$ cat src/rtl/mux_scan_reg.sv
// mux_scan_reg
// Registered N-channel data selector with a valid/ready output stage.
// In manual mode the channel comes from i_ctrl. In scan mode a round-robin
// pointer visits every channel for DWELL load-enabled cycles, whether or not
// that channel has data.

module mux_scan_reg #(
    parameter int WIDTH    = 16,
    parameter int CHANNELS = 4,
    parameter int SEL_W    = $clog2(CHANNELS),
    parameter int DWELL    = 4
) (
    input  logic                      i_clk,
    input  logic                      i_rst_n,
    input  logic [CHANNELS*WIDTH-1:0] i_data,
    input  logic [CHANNELS-1:0]       i_valid,
    input  logic [SEL_W-1:0]          i_ctrl,
    input  logic                      i_mode,
    input  logic                      i_ready,
    output logic [WIDTH-1:0]          o_data,
    output logic [SEL_W-1:0]          o_chan,
    output logic                      o_valid
);

    // The dwell counter needs at least one bit, even when DWELL is 1.
    localparam int CNT_W = (DWELL > 1) ? $clog2(DWELL) : 1;
    localparam logic [CNT_W-1:0] DWELL_LAST = CNT_W'(DWELL - 1);
    localparam logic [SEL_W-1:0] CHAN_LAST  = SEL_W'(CHANNELS - 1);

    typedef enum logic {
        MANUAL = 1'b0,
        SCAN   = 1'b1
    } state_t;

    state_t            state_q,    state_d;
    logic [WIDTH-1:0]  outData_q,  outData_d;
    logic [SEL_W-1:0]  outChan_q,  outChan_d;
    logic              outValid_q, outValid_d;
    logic [SEL_W-1:0]  scanPtr_q,  scanPtr_d;
    logic [CNT_W-1:0]  dwellCnt_q, dwellCnt_d;

    logic              loadEn;
    logic [SEL_W-1:0]  sel;
    logic [WIDTH-1:0]  selData;
    logic              selHit;

    // The output slot accepts a new beat when it is empty or is being drained this cycle.
    assign loadEn = !outValid_q || i_ready;

    // In the cycle the mode flips, the current state (not the new one) picks the channel.
    assign sel = (state_q == SCAN) ? scanPtr_q : i_ctrl;

    // Look up the selected channel. An index past the last channel matches nothing,
    // so the slot sees it as an empty channel.
    always_comb begin
        selData = '0;
        selHit  = 1'b0;
        for (int k = 0; k < CHANNELS; k++) begin
            if (sel == SEL_W'(k)) begin
                selData = i_data[k*WIDTH +: WIDTH];
                selHit  = i_valid[k];
            end
        end
    end

    // Work out the next output beat, the next mode and the next scanner position.
    always_comb begin
        state_d    = i_mode ? SCAN : MANUAL;
        outData_d  = outData_q;
        outChan_d  = outChan_q;
        outValid_d = outValid_q;
        scanPtr_d  = scanPtr_q;
        dwellCnt_d = dwellCnt_q;

        if (loadEn) begin
            if (selHit) begin
                outData_d  = selData;
                outChan_d  = sel;
                outValid_d = 1'b1;
            end else begin
                outValid_d = 1'b0;
            end
        end

        // Each entry into scan restarts the round at channel 0. A stall does not
        // use up dwell, so every channel is sampled for exactly DWELL load-enabled cycles.
        if (state_q == MANUAL && i_mode) begin
            scanPtr_d  = '0;
            dwellCnt_d = '0;
        end else if (state_q == SCAN && loadEn) begin
            if (dwellCnt_q == DWELL_LAST) begin
                dwellCnt_d = '0;
                scanPtr_d  = (scanPtr_q == CHAN_LAST) ? '0 : scanPtr_q + 1'b1;
            end else begin
                dwellCnt_d = dwellCnt_q + 1'b1;
            end
        end
    end

    // State and output registers. Reset clears them at once and drops any beat in flight.
    always_ff @(posedge i_clk or negedge i_rst_n) begin
        if (!i_rst_n) begin
            state_q    <= MANUAL;
            outData_q  <= '0;
            outChan_q  <= '0;
            outValid_q <= 1'b0;
            scanPtr_q  <= '0;
            dwellCnt_q <= '0;
        end else begin
            state_q    <= state_d;
            outData_q  <= outData_d;
            outChan_q  <= outChan_d;
            outValid_q <= outValid_d;
            scanPtr_q  <= scanPtr_d;
            dwellCnt_q <= dwellCnt_d;
        end
    end

    assign o_data  = outData_q;
    assign o_chan  = outChan_q;
    assign o_valid = outValid_q;

endmodule

$ cat config.mk
export PLATFORM = ihp-sg13g2
export DESIGN_NAME = mux_scan_reg
export DESIGN_NICKNAME = d
export VERILOG_FILES = /design/src/rtl/mux_scan_reg.sv
export SDC_FILE = /design/constraint.sdc
export NUM_CORES = 1
export LEC_CHECK = 0
export ABC_AREA = 1
export ABC_CLOCK_PERIOD_IN_PS = 2700
export BUFFER_PORTS_ARGS = -buffer_cell sg13g2_buf_2
export CAP_MARGIN = 25
export CORE_ASPECT_RATIO = 0.9
export CORE_MARGIN = 20
export CORE_UTILIZATION = 50
export CTS_CLUSTER_SIZE = 8
export DETAILED_ROUTE_END_ITERATION = 8
export PLACE_DENSITY = 0.9
export SYNTH_ARGS = -nofsm -noshare
export SYNTH_HDL_FRONTEND = slang
export SYNTH_SLANG_ARGS = --single-unit
$ cat constraint.sdc
create_clock -name i_clk -period 2.7 [get_ports i_clk]
set_input_delay 0.54 -clock i_clk [delete_from_list [all_inputs] [get_ports i_clk]]
set_output_delay 0.54 -clock i_clk [all_outputs]
set_load 0.02 [all_outputs]
==> impl.org, run 1 <==
** Route
- Total length of routed Metal3 wires :: 3.68 mm
- After detailed routing, the Metal4 layer carries 130 um of wire.
- Total length of routed wires :: 7.14 mm
- For this block, wires on Metal2 add up to 3.33 mm.
- Ratio of routed vias to standard cells :: 5.10
- After detailed routing, the average wire length per cell comes to 23.1 um.
- Drt first-iter violations :: 75
- Post-route antenna net violation count :: 0
- In the routed design, unresolved DRC markers number 0.
- Number of optimization iterations in the first detailed-route pass :: 4
- For this block, the via count after detailed routing is 1575.

** Clocking
- After clock tree synthesis, the setup repair step added 0 buffers.
- TritonCTS clock tree :: built
- Buffers inserted during clock tree synthesis total 5.
- The clock reaches the later pin of the worst-skew pair after 0.19 ns.
- Root Driver :: sg13g2_buf_4
- The clock passes through at most 2 buffers.
- Hold-fix buffers at CTS :: 0
- Count of H-tree levels built during CTS :: 2
- Post-cts sizing count :: 0
- Clock-pin slew was measured on the worst setup and hold paths at 0.04 ns.
- Clock Sink Count :: 24

** Critical path
- Combined buffer and inverter count along the critical path :: 3
- In this design, the stage delay of the slowest critical-path cell is 0.17 ns.
- The worst setup path is launched from a primary input.
- CP endpoint kind :: flip-flop
- In this run the worst setup path begins at i_ctrl[1].
- Arrival time reported for the critical path endpoint :: 1.60 ns
- Cell type group with the largest total delay on the critical path :: simple AND/OR/NAND/NOR gates
- Data required time of the critical path :: 2.77 ns
- Slowest-stage cell, CP :: sg13g2_buf_1
- Kind of critical path :: in2reg
- The critical path goes through buf_2 > nand2_2 > nand2_2 > nor2_2 > nand2_2 > nand2_1 > nor2_1 > nor2b_2 > buf_1 > buf_1 > nand2_1 > nand2_1.
- R2R Path Start :: state_q
- Along the worst path, the maximum fanout reaches 8.

** Timing
- Highest achievable clock rate :: 0.655 GHz
- Final hold analysis gives a worst-case slack of 0.288 ns.
- Normalized max-slew margin :: 89.7%
- Minimum period implied by the final worst setup slack :: 1.53 ns
- Across the routed clock network, the largest skew measured is 0.00231 ns.
- Setup total negative slack on the finished layout was measured at 0 ns.
- Max-fanout violation count :: 0
- The final count of pins violating max slew is 0.
- Of the available clock period, the critical path in the final layout requires 56.5%.
- The count of final hold-check violations came to 0.
- Setup-failing EPs final :: 0
- Setup repair after global routing left no endpoint under its margin.
- For the pin with the worst max-slew slack, the measured transition is 0.259 ns.

** Place
- Routability cong. :: 0.635
- After legalization and detailed placement, the total HPWL measured 6.15 mm.
- Port bufs :: 92
- In this run the cell area measured after placement is 3540 sq um.

** Power
- The worst-case IR drop observed on VDD is 1.38 mV.
- Cell leakage power :: 100 nW
- Power spread over the standard cell area amounts to 365 nW/um^2.

** Logic synthesis
- Summing every instance area after synthesis gives 2690 sq um.
- For this run, the number of Yosys warnings is 1.
- Most area-hungry cell type in the Yosys netlist :: sg13g2_dfrbpq_1
- Top-area cell type share of the netlist area :: 43.7%
- Share of synthesized area occupied by flip-flops and latches :: 43.7%
- Counting every net in the synthesized netlist gives 278.
- Count of mapped cells out of synthesis :: 204
- Synthesis inferred 24 register bits.
- Count of unique library cells instantiated by Yosys :: 21
- Among all flip-flop cells after synthesis, the most frequent one is sg13g2_dfrbpq_1.
- A synthesized cell averages 13.2 sq um.
- Among all cell types in the netlist, the one instantiated most often is sg13g2_nand2_1.
- Most frequent cells after synthesis :: sg13g2_nand2_1 (85), sg13g2_dfrbpq_1 (24), sg13g2_a21oi_1 (17), sg13g2_nor2b_1 (17), sg13g2_a22oi_1 (16)
- Ranking of synthesized cells by area :: sg13g2_dfrbpq_1 (44%), sg13g2_nand2_1 (23%), sg13g2_a22oi_1 (6.5%)

** Min path
- The startpoint identified for the worst hold timing path is o_data[6].
- Path category of the worst min-delay check :: reg2reg

** Cells and area
- The net count of the finished layout is 385.
- 0 antenna diodes ended up in the layout.
- Ratio of cells with drive above 1 in the final layout :: 34.6%
- After filler insertion, the fill cell instance count of the layout stands at 268.
- The finished cells cover 3610 sq um.
- Compared with the post-synthesis result, the final layout area differs by 34.3%.

** Die
- Measured along the y axis, the die boundary spans 110 um.
- The die covers 12900 sq um.
- Row generation in the floorplan step produced 17 rows.
- During tapcell insertion the tool placed 0 well taps.
- For this configuration, the core starts out at a cell density of 54.5%.
- Area of the core :: 4940 sq um
- IO Pins :: 93
- In this run the horizontal extent of the chip is 117 um.

** Global routing
- For this run the aggregate overflow at the end of global routing stands at 0.
- All-Layer GR Usage :: 7.74%
- The via count of the first global-routing pass came to 1745.
- Maximum number of pins on one net before global-route repair :: 9
- The first global-routing pass estimated 10.9 mm of wire.
- Initial antenna violation count :: 0

** Outcome
- The flow ran to the end, and the final reports show no timing, DRC or antenna violations.

** Job
- The tool flagged a number of max-cap violations equal to 0.
-- cell type report --
cell class / instances / area (sq um) / share of cell area [%]
flip-flops and latches: 24 / 1180 / 32.5
clock buffers: 5 / 72.6 / 2.01
inverters: 12 / 70.8 / 1.96
repair buffers: 107 / 943 / 26.1
multi-input cells: 161 / 1350 / 37.4
-- through the flow --
step | worst slack, ns | std cells | utilization, % | total power [W]
6_report | 1.17 | 309 | 73.2 | 0.00132
5_1_grt | 1.02 | 309 | 73.2 | 0.00139
4_1_cts | 1.16 | 309 | 73.2 | 0.00133
3_5_place_dp | 0.967 | 304 | 71.7 | 0.00119
3_3_place_gp | 1.05 | 304 | 71.7 | 0.00118
2_1_floorplan | 1.34 | 204 | - | 0.00100
-- sequential cells by signal (all words and copies together) (netlist names) --
signal and count:
dwellCnt_q 2, o_chan 2, o_data 16, o_valid 1, state_q 1, scanPtr_q 2
-- per-layer routing --
metal | vias to the layer above | GRT usage (%) | part of all wire (%)
Metal1 | 888 | - | -
Metal2 | 661 | 17.0 | 47
Metal3 | 26 | 14.2 | 52
Metal4 | 0 | 0 | 1.8
Metal5 | - | 0 | 0
-- where the power goes --
group | internal (W) | switching (W)
Clock | 0.0000681 | 0.0000660
Sequential | 0.000689 | 0.0000451
Combinational | 0.000182 | 0.000268
Total | 0.000939 | 0.000379
-- worst reg2reg max path, stage by stage, from the launching register on --
cell and delay (ns):
sg13g2_dfrbpq_1 0.26, sg13g2_inv_4 0.06, sg13g2_nand2_2 0.04, sg13g2_nand2_2 0.12, sg13g2_nor2_2 0.14, sg13g2_nand2_2 0.06, sg13g2_nand2_1 0.04, sg13g2_nor2_1 0.05
sg13g2_nor2b_2 0.10, sg13g2_buf_1 0.14, sg13g2_buf_1 0.17, sg13g2_nand2_1 0.08, sg13g2_nand2_1 0.05
-- final timing paths --
kind / to / slack (ns) / depth (start not counted)
max: o_data[4] / 1.17 / 12
max in group asynchronous: o_data[7] / 1.65 / 3
min reg2reg: o_data[6] / 0.29 / 2
max reg2reg: o_data[4] / 1.27 / 12
min in group asynchronous: dwellCnt_q[1] / 0.54 / 1
min: o_data[6] / 0.29 / 2
-- cells by family after synthesis --
| kind of cell | synth area share [%] |
|---|---|
| AOI/OAI and AO/OA | 12.7 |
| buffers and inverters | 6.07 |
| DFF | 43.7 |
| and+or+nand+nor | 37.5 |
-- layout by cell type, fill, tap and decap left out, drive strengths merged --
cell type and n:
inv 12, nand2b 1, dfrbpq 24, nor3 4, nand3 3, a22oi 16, and2 1, nor2b 18
nor2 8, buf 112, a221oi 1, nand2 91, nor4 1, a21oi 17
No activity file was read; power rests on OpenSTA's default activity.
==> run 2, diff against run 1 <==
==> config.mk (replaced) <==
export PLATFORM = ihp-sg13g2
export DESIGN_NAME = mux_scan_reg
export DESIGN_NICKNAME = d
export VERILOG_FILES = /design/src/rtl/mux_scan_reg.sv
export SDC_FILE = /design/constraint.sdc
export NUM_CORES = 1
export LEC_CHECK = 0
export ABC_AREA = 0
export ABC_CLOCK_PERIOD_IN_PS = 1300
export BUFFER_PORTS_ARGS = -buffer_cell sg13g2_buf_2
export CAP_MARGIN = 25
export CORE_ASPECT_RATIO = 0.9
export CORE_MARGIN = 20
export CORE_UTILIZATION = 42
export CTS_CLUSTER_SIZE = 8
export DETAILED_ROUTE_END_ITERATION = 8
export PLACE_DENSITY = 0.81
export SYNTH_ARGS = -nofsm -noshare
export SYNTH_HDL_FRONTEND = slang
export SYNTH_SLANG_ARGS = --single-unit
==> constraint.sdc (replaced) <==
create_clock -name i_clk -period 1.3 [get_ports i_clk]
set_input_delay 0.26 -clock i_clk [delete_from_list [all_inputs] [get_ports i_clk]]
set_output_delay 0.26 -clock i_clk [all_outputs]
set_load 0.02 [all_outputs]
==> run 2 against run 1 <==
  * Core utilization decreased by 14 points
  * First-iteration DRC count decreased by 11%
  * Clock-buffer cell count unchanged
  * Via count decreased by 27%
  * Clock power increased by 120%
  * Clock skew increased by 0.0015 ns
  * Register-to-register slack got worse by 1.1 ns
  * Sequential power increased by 110%
  * Final cell count decreased by 33%
  * Largest cell class unchanged
  * Largest power group unchanged
==> impl.org, run 2 <==
** Outcome
- Result of the run :: finished, final reports clean

** Die
- The overall die area is 14400 sq um (+12%).
- The floorplan die height is 116 um (+5.6%).
- The total core area came to 6000 sq um (+22%).
- The well tap count came to 0 (unchanged).
- DIE WIDTH :: 124 um (+5.8%)
- Number of rows in the core area :: 19 (+2)
- IO Pins :: 93 (unchanged)
- The initial core utilization was 44.6% (-9.9 points).

** Cells and area
- Growth of design area from synthesis to finish :: 32.2%
- The utilization after layout was 59.0% (-14 points).
- Leaving out fill and tap cells, the most frequent cell in the layout is sg13g2_buf_2.
- Fillers :: 325 (+21%)
- Final Net Count :: 282 (-27%)
- Number of flip-flops in the largest register :: 16 (unchanged)
- Most used cells in the layout excluding fill and tap cells :: sg13g2_buf_2 (93), sg13g2_dfrbpq_1 (24), sg13g2_mux2_1 (19)
- Number of antenna diodes :: 0 (unchanged)
- The fraction of layout cells with a size suffix above 1 came to 51.0% (+16 points).

** Clocking
- The number of gates resized after cts came to 0 (unchanged).
- The number of levels in the clock H-tree is 2 (unchanged).
- The root buffer cell chosen for the clock tree is sg13g2_buf_4.
- TritonCTS clock tree :: built
- Hold-fix buffers at CTS :: 0 (unchanged)
- Worst-path clk slew :: 0.04 ns (about the same)
- The clock sink count is 24 (unchanged).
- The total CTS buffers is 5 (unchanged).
- Post-CTS Setup Bufs :: 0 (unchanged)
- The clock tree buffer depth is 2 (unchanged).
- Clock latency reported for the late side of the worst-skew pair :: 0.19 ns (about the same)

** Min path
- Hold-critical path depth :: 1 (-1)
- Hold path startpoint :: i_mode
- The worst hold path belongs to the class in2reg.
- For hold timing, the worst endpoint is state_q.

** Critical path
- Slowest-stage cell, CP :: sg13g2_dfrbpq_1
- Traced cell by cell, the critical path runs through and2_1 > a22oi_1 > nand4_1 > nand2_2 > buf_4 > mux2_1.
- The endpoint identified for the worst register-to-register timing path is o_data[5].
- CP endpoint kind :: flip-flop
- The data required time at the worst endpoint is 1.37 ns (-1.40 ns).
- Cell type group with the largest total delay on the critical path :: simple AND/OR/NAND/NOR gates
- The highest cell delay on the worst timing path was 0.23 ns (+0.06 ns).
- Arrival time reported for the critical path endpoint :: 1.25 ns (-0.35 ns)
- The sum of buffers and inverters on the critical path came to 1 (-2).
- R2R Path Start :: state_q
- Maximum fanout along the worst path :: 8 (unchanged)
- The worst setup path is launched from a flip-flop.
- Worst reg-to-reg path cell count :: 6 (-6)
- Slack of the worst reg-to-reg path :: 0.13 ns (-1.14 ns)
- Kind of critical path :: reg2reg

** Global routing
- Residual overflow from global routing :: 0 (unchanged)
- The number of antenna violations at the first check in global routing was 0 (unchanged).
- Via count of the first global-routing pass :: 1254 (-28%)
- The largest net degree at the start of global routing was 9 (unchanged).
- The global-route usage over all layers was 6.08% (-1.7 points).
- The first-pass GRT wire length came to 9.40 mm (-14%).

** Timing
- The clock period could shrink to 1.17 ns.
- Total Negative Setup Slacks :: 0 ns (unchanged)
- The final count of pins violating max slew was 0 (unchanged).
- Setup repair after global routing missed its margin :: no
- Slew @ Worst Pin :: 0.224 ns (-0.0344 ns)
- The number of max-fanout violations in the final report is 0 (unchanged).
- Derived from the worst setup path, the maximum achievable clock frequency is 0.853 GHz.
- The post-route clock skew came to 0.00379 ns (+0.00148 ns).
- Fin crit share :: 90.2%
- Normalized max-slew margin :: 91.1% (+1.4 points)
- Setup-failing EPs final :: 0 (unchanged)
- Hold Vio Cnt, Final :: 0 (unchanged)

** Logic synthesis
- The number of instances in the synthesized netlist was 104 (-49%).
- Share of synthesized area occupied by flip-flops and latches :: 44.0% (+0.23 points)
- Average size of a mapped cell :: 25.7 sq um (+95%)
- The cell area after synthesis is 2670 sq um (-0.54%).
- The largest total area in the synthesized netlist belongs to sg13g2_dfrbpq_1.
- The share of the synthesized area in the top cell type came to 44.0% (+0.23 points).
- Mapped Nets :: 178 (-36%)
- The most common cell in the synthesized netlist is sg13g2_dfrbpq_1.
- The commonest cells after synthesis are sg13g2_dfrbpq_1 (24), sg13g2_mux2_1 (19), sg13g2_mux4_1 (16).
- The post-synthesis cell type count is 22 (+4.8%).
- In the synthesized netlist the dominant register cell turns out to be sg13g2_dfrbpq_1.
- Ranking of synthesized cells by area :: sg13g2_dfrbpq_1 (44%), sg13g2_mux4_1 (23%), sg13g2_mux2_1 (13%)
- The post-synthesis sequential element count came to 24 (unchanged).
- The count of yosys warnings during synthesis is 1 (unchanged).

** Power
- The part of the power in registers is 54.3% (-1.4 points).
- The internal power consumption came to 0.00211 W (+120%).
- Combinational Power Share :: 35.4% (+1.3 points)
- Worst IR drop on VDD :: 4.58 mV (+230%)
- Fraction of power spent switching nets :: 25.4% (-3.4 points)
- The switching component of the power was 0.000717 W (+89%).
- The power density of the placed cells came to 798 nW/um^2 (+120%).
- The portion of total power attributed to the clock network was 10.4% (+0.2 points).
- The leakage power was 178 nW (+78%).

** Route
- The number of nets with antenna violations after detailed routing came to 0 (unchanged).
- Detail-routed net length per standard cell :: 31.8 um (+38%)
- The wire length on Metal3 came to 2.98 mm (-19%).
- The per-cell via count in the routed design was 5.59 (+9.6%).
- The number of DRC violations after detailed routing was 0 (unchanged).
- Metal2 layer wirelength in the final routing :: 3.53 mm (+6.1%)
- Total length of routed wires :: 6.56 mm (-8.1%)
- Wire length on Metal4 :: 51 um (-61%)
- The starting DRC count in detailed routing came to 67 (-11%).
- The total via count after detailed routing was 1151 (-27%).
- Number of optimization iterations in the first detailed-route pass :: 4 (unchanged)

** Place
- Routability cong. :: 0.591 (-6.8%)
- The total of buffers placed on input and output ports was 92 (unchanged).
- Sum of net half-perimeters after detailed placement :: 5.74 mm (-6.7%)

** Job
- The number of maximum-capacitance violations is 0 (unchanged).
==> run 2: changes by cell type after synthesis, sizes merged, moves of 4 or more <==
cell	change
a21oi	-17
and2	+4
nand2	-89
a22oi	-9
mux2	+19
nor3	-4
mux4	+16
nor2	-5
nor2b	-12
inv	-9
==> run 2: power by group through the flow <==
stage	Clock (W)	Combinational (W)	Sequential [W]
after floorplan	0	0.000490	0.00168
after global placement	0	0.000986	0.00154
after detailed placement	0	0.000996	0.00155
after CTS	0.000299	0.00100	0.00154
after global routing	0.000323	0.00105	0.00156
final	0.000292	0.000998	0.00153
==> run 2: how the worst max path moves through the flow <==
stage	startpoint	end	slack, ns	depth (start not counted)
6_report	state_q	o_data[5]	0.13	6
3_3_place_gp	i_ctrl[0]	o_chan[1]	0.06	7
5_1_grt	state_q	o_data[5]	0.03	6
3_5_place_dp	i_ctrl[0]	o_data[10]	0.01	7
2_1_floorplan	state_q	o_chan[1]	0.22	8
4_1_cts	state_q	o_data[2]	0.07	6
==> run 2: through the flow <==
step	cells	total power, W	area (sq um)	worst slack, ns	hold slack (ns)
final	206	0.00282	3540	0.128	0.168
after global routing	206	0.00293	3540	0.0323	0.153
after CTS	206	0.00284	3530	0.0735	0.162
after detailed placement	201	0.00254	3450	0.0117	0.309
after global placement	201	0.00253	3450	0.0555	0.308
after floorplan	104	0.00217	2670	0.221	0.292
==> run 2: kinds of logic (layout without fill, tap and decap cells) <==
family,count (synthesis),after routing,synth area share [%]
XOR/XNOR,3,3,1.63
multiplexers,35,35,35.7
flip-flops,24,24,44.0
AND/OR/NAND/NOR,24,24,8.35
buffers and inverters,10,112,7.19
AO/OA/AOI/OAI,8,8,3.18
==> run 2: per-layer routing <==
layer | GRT usage (%) | part of all wire, % | vias to the layer above
Metal5 | 0 | 0 | -
Metal4 | 0 | 0.78 | 0
Metal3 | 10.3 | 45 | 9
Metal2 | 14.5 | 54 | 505
Metal1 | - | - | 637
==> run 2: final cells by class <==
type                            instances  area [sq um]  area share, %
Sequential cell                        24          1180           33.2
Timing Repair Buffer                  104           962           27.2
Multi-Input combinational cell         70          1310           37.0
Inverter                                3          16.3          0.462
Clock buffer                            5          72.6           2.05
==> run 3, diff against run 2 <==
--- a/config.mk
+++ b/config.mk
@@ -9,7 +9,7 @@
 export ABC_CLOCK_PERIOD_IN_PS = 1300
 export BUFFER_PORTS_ARGS = -buffer_cell sg13g2_buf_2
 export CAP_MARGIN = 25
-export CORE_ASPECT_RATIO = 0.9
+export CORE_ASPECT_RATIO = 1.2
 export CORE_MARGIN = 20
 export CORE_UTILIZATION = 42
 export CTS_CLUSTER_SIZE = 8
==> run 3 against run 2 <==
  * Clock skew down 0.0015 ns
  * Hold slack improved by 0.0040 ns
  * Flip-flop and latch count stayed put
  * Final area increased by 0.62%
  * Worst setup slack worse by 0.012 ns
  * Sequential power barely moved
==> impl.org, run 3 (synthesis results as in run 2) <==
** Outcome
- The flow ran to the end, and the final reports show no timing, DRC or antenna violations.

** Power
- The power density of the placed cells is 785 nW/um^2 (-1.6%).
- The switching component of the power came to 0.000686 W (-4.4%).
- Clock Power Share :: 10.0% (-0.4 points)
- The share of total power consumed by net switching was 24.5% (-0.85 points).
- The part of the power in registers came to 54.6% (+0.3 points).
- Internal power component :: 0.00211 W (about the same)
- Cell leakage power :: 179 nW (+0.83%)
- Combinational Power Share :: 35.3% (about the same)
- Worst IR drop on VDD :: 4.05 mV (-12%)

** Place
- Sum of net half-perimeters after detailed placement :: 5.63 mm (-1.9%)
- Port bufs :: 92 (unchanged)
- The worst setup slack before clock tree synthesis came to 0.0713 ns (+0.0596 ns).
- The weighted congestion at the end of routability-driven global placement came to 0.561 (-5.1%).
- The placed standard-cell area came to 3480 sq um (+0.68%).

** Cells and area
- Ratio of cells with drive above 1 in the final layout :: 50.0% (-0.97 points)
- The count of nets after finishing came to 286 (+1.4%).
- Number of antenna diodes :: 0 (unchanged)
- Fillers :: 317 (-2.5%)
- Most common library cell in the layout ignoring fill and taps :: sg13g2_buf_2
- Number of flip-flops in the largest register :: 16 (unchanged)
- The utilization after layout is 59.0% (+0.077 points).
- Compared with the post-synthesis result, the final layout area differs by 33.0%.
- Most used cells in the layout excluding fill and tap cells :: sg13g2_buf_2 (95), sg13g2_dfrbpq_1 (24), sg13g2_mux2_1 (19)
- The post-route cell area came to 3560 sq um (+0.62%).

** Critical path
- CP endpoint kind :: flip-flop
- Maximum fanout along the worst path :: 7 (-1)
- Arrival time reported for the critical path endpoint :: 1.26 ns (about the same)
- Startpoint types :: flip-flop
- Data required time of the critical path :: 1.37 ns (about the same)
- Kind of critical path :: reg2reg
- Slack of the worst reg-to-reg path :: 0.12 ns (about the same)

** Timing
- Hold Vio Cnt, Final :: 0 (unchanged)
- Highest achievable clock rate :: 0.845 GHz (-1.0%)
- The number of endpoints failing setup at the final stage is 0 (unchanged).
- The final count of pins violating max slew came to 0 (unchanged).
- The transition time at the pin with the least slew margin came to 0.232 ns (+0.00813 ns).
- Setup repair after global routing missed its margin :: no
- Min setup slack post-route :: 0.116 ns (-0.0118 ns)
- The post-route clock skew came to 0.00231 ns (-0.00148 ns).
- Max-fanout violation count :: 0 (unchanged)
- The headroom to the max-slew limit came to 90.7% (-0.32 points).
- Fin crit share :: 91.1% (+0.91 points)
- The post-route minimum period was 1.18 ns (+0.0118 ns).
- Total Negative Setup Slacks :: 0 ns (unchanged)

** Clocking
- The worst-skew pair later-pin latency is 0.19 ns (about the same).
- Worst-path clk slew :: 0.04 ns (about the same)
- Clock Sink Count :: 24 (unchanged)
- Number of buffers on the longest clock path :: 2 (unchanged)
- Count of H-tree levels built during CTS :: 2 (unchanged)
- The tree is rooted in a sg13g2_buf_4.
- Clock buffer count from CTS :: 5 (unchanged)
- TritonCTS clock tree :: built
- Post-CTS Setup Bufs :: 0 (unchanged)

** Route
- The number of nets with antenna violations after detailed routing was 0 (unchanged).
- Overall via count from detail_route :: 1144 (-0.61%)
- Number of optimization iterations in the first detailed-route pass :: 4 (unchanged)
- Total length of routed wires :: 6.34 mm (-3.4%)
- The number of DRC violations after detailed routing came to 0 (unchanged).
- Detail-routed net length per standard cell :: 30.2 um (-5.2%)
- The per-cell via count in the routed design is 5.45 (-2.5%).
- Drt first-iter violations :: 43 (-36%)

** Die
- The well tap count came to 0 (unchanged).
- The count of boundary I/O pins is 93 (unchanged).
- DIE WIDTH :: 113 um (-9.1%)
- The overall die area is 14400 sq um (+0.12%).
- The total core area was 6030 sq um (+0.48%).
- Starting utilization of the core area :: 44.4% (-0.21 points)
- Number of rows in the core area :: 22 (+3)
- Die height :: 127 um (+10%)

** Job
- The number of maximum-capacitance violations was 0 (unchanged).

** Global routing
- Residual overflow from global routing :: 0 (unchanged)
- Wire length of the first global-routing pass :: 9.16 mm (-2.6%)
- The via count of the first global-routing pass came to 1290 (+2.9%).
- The global-route usage over all layers was 6.03% (-0.050 points).
- The largest net degree at the start of global routing is 9 (unchanged).
- Initial antenna violation count :: 0 (unchanged)

** Min path
- Path category of the worst min-delay check :: in2reg
## run 3: final cells by class
type	count	area (sq um)	share of cell area (%)
Clock buffer	5	72.6	2.04
Inverter	3	16.3	0.459
Multi-Input combinational cell	70	1310	36.7
Sequential cell	24	1180	33.0
Timing Repair Buffer	108	987	27.7
## run 3: worst paths after layout
check / cells past startpoint / startpoint / endpoint
max: 5 / state_q / o_data[15]
min: 1 / i_mode / state_q
max reg2reg: 5 / state_q / o_data[15]
min reg2reg: 1 / o_chan[1] / o_chan[1]
max in group asynchronous: 2 / i_rst_n / o_data[8]
min in group asynchronous: 1 / i_rst_n / dwellCnt_q[0]
## run 3: routing by layer
metal | track usage [%] | share of wire, % | routed length [um] | up-vias
Metal5 | 0 | 0 | 0 | -
Metal4 | 0 | 0.16 | 10 | 0
Metal2 | 14.2 | 51 | 3240 | 493
Metal1 | - | - | - | 647
Metal3 | 10.4 | 49 | 3080 | 4
## run 3: per-stage QoR
stage	cells	hold WS [ns]	power (W)
CTS	210	0.168	0.00281
floorplan	104	0.292	0.00217
global route	210	0.164	0.00291
global placement	205	0.308	0.00252
detailed placement	205	0.310	0.00253
finish	210	0.172	0.00279
## run 3: timing repair
item | in CTS | in global routing
endpoints found under the setup margin | 0 | 12
hold buffers | 0 | 0
gates resized for setup | 0 | 2
hold endpoints to repair | 0 | 0
## run 3: worst max-delay path, stage by stage, from the launching register on
cell,delay (ns)
sg13g2_dfrbpq_1,0.26
sg13g2_and2_1,0.17
sg13g2_or2_1,0.15
sg13g2_buf_2,0.15
sg13g2_mux4_1,0.24
sg13g2_mux2_1,0.11
## run 3: power by group through the flow
stage,clock network [W],logic (W),registers (W)
floorplan,0,0.000490,0.00168
finish,0.000280,0.000987,0.00153
global placement,0,0.000977,0.00155
global route,0.000309,0.00105,0.00155
CTS,0.000286,0.000994,0.00153
detailed placement,0,0.000990,0.00154
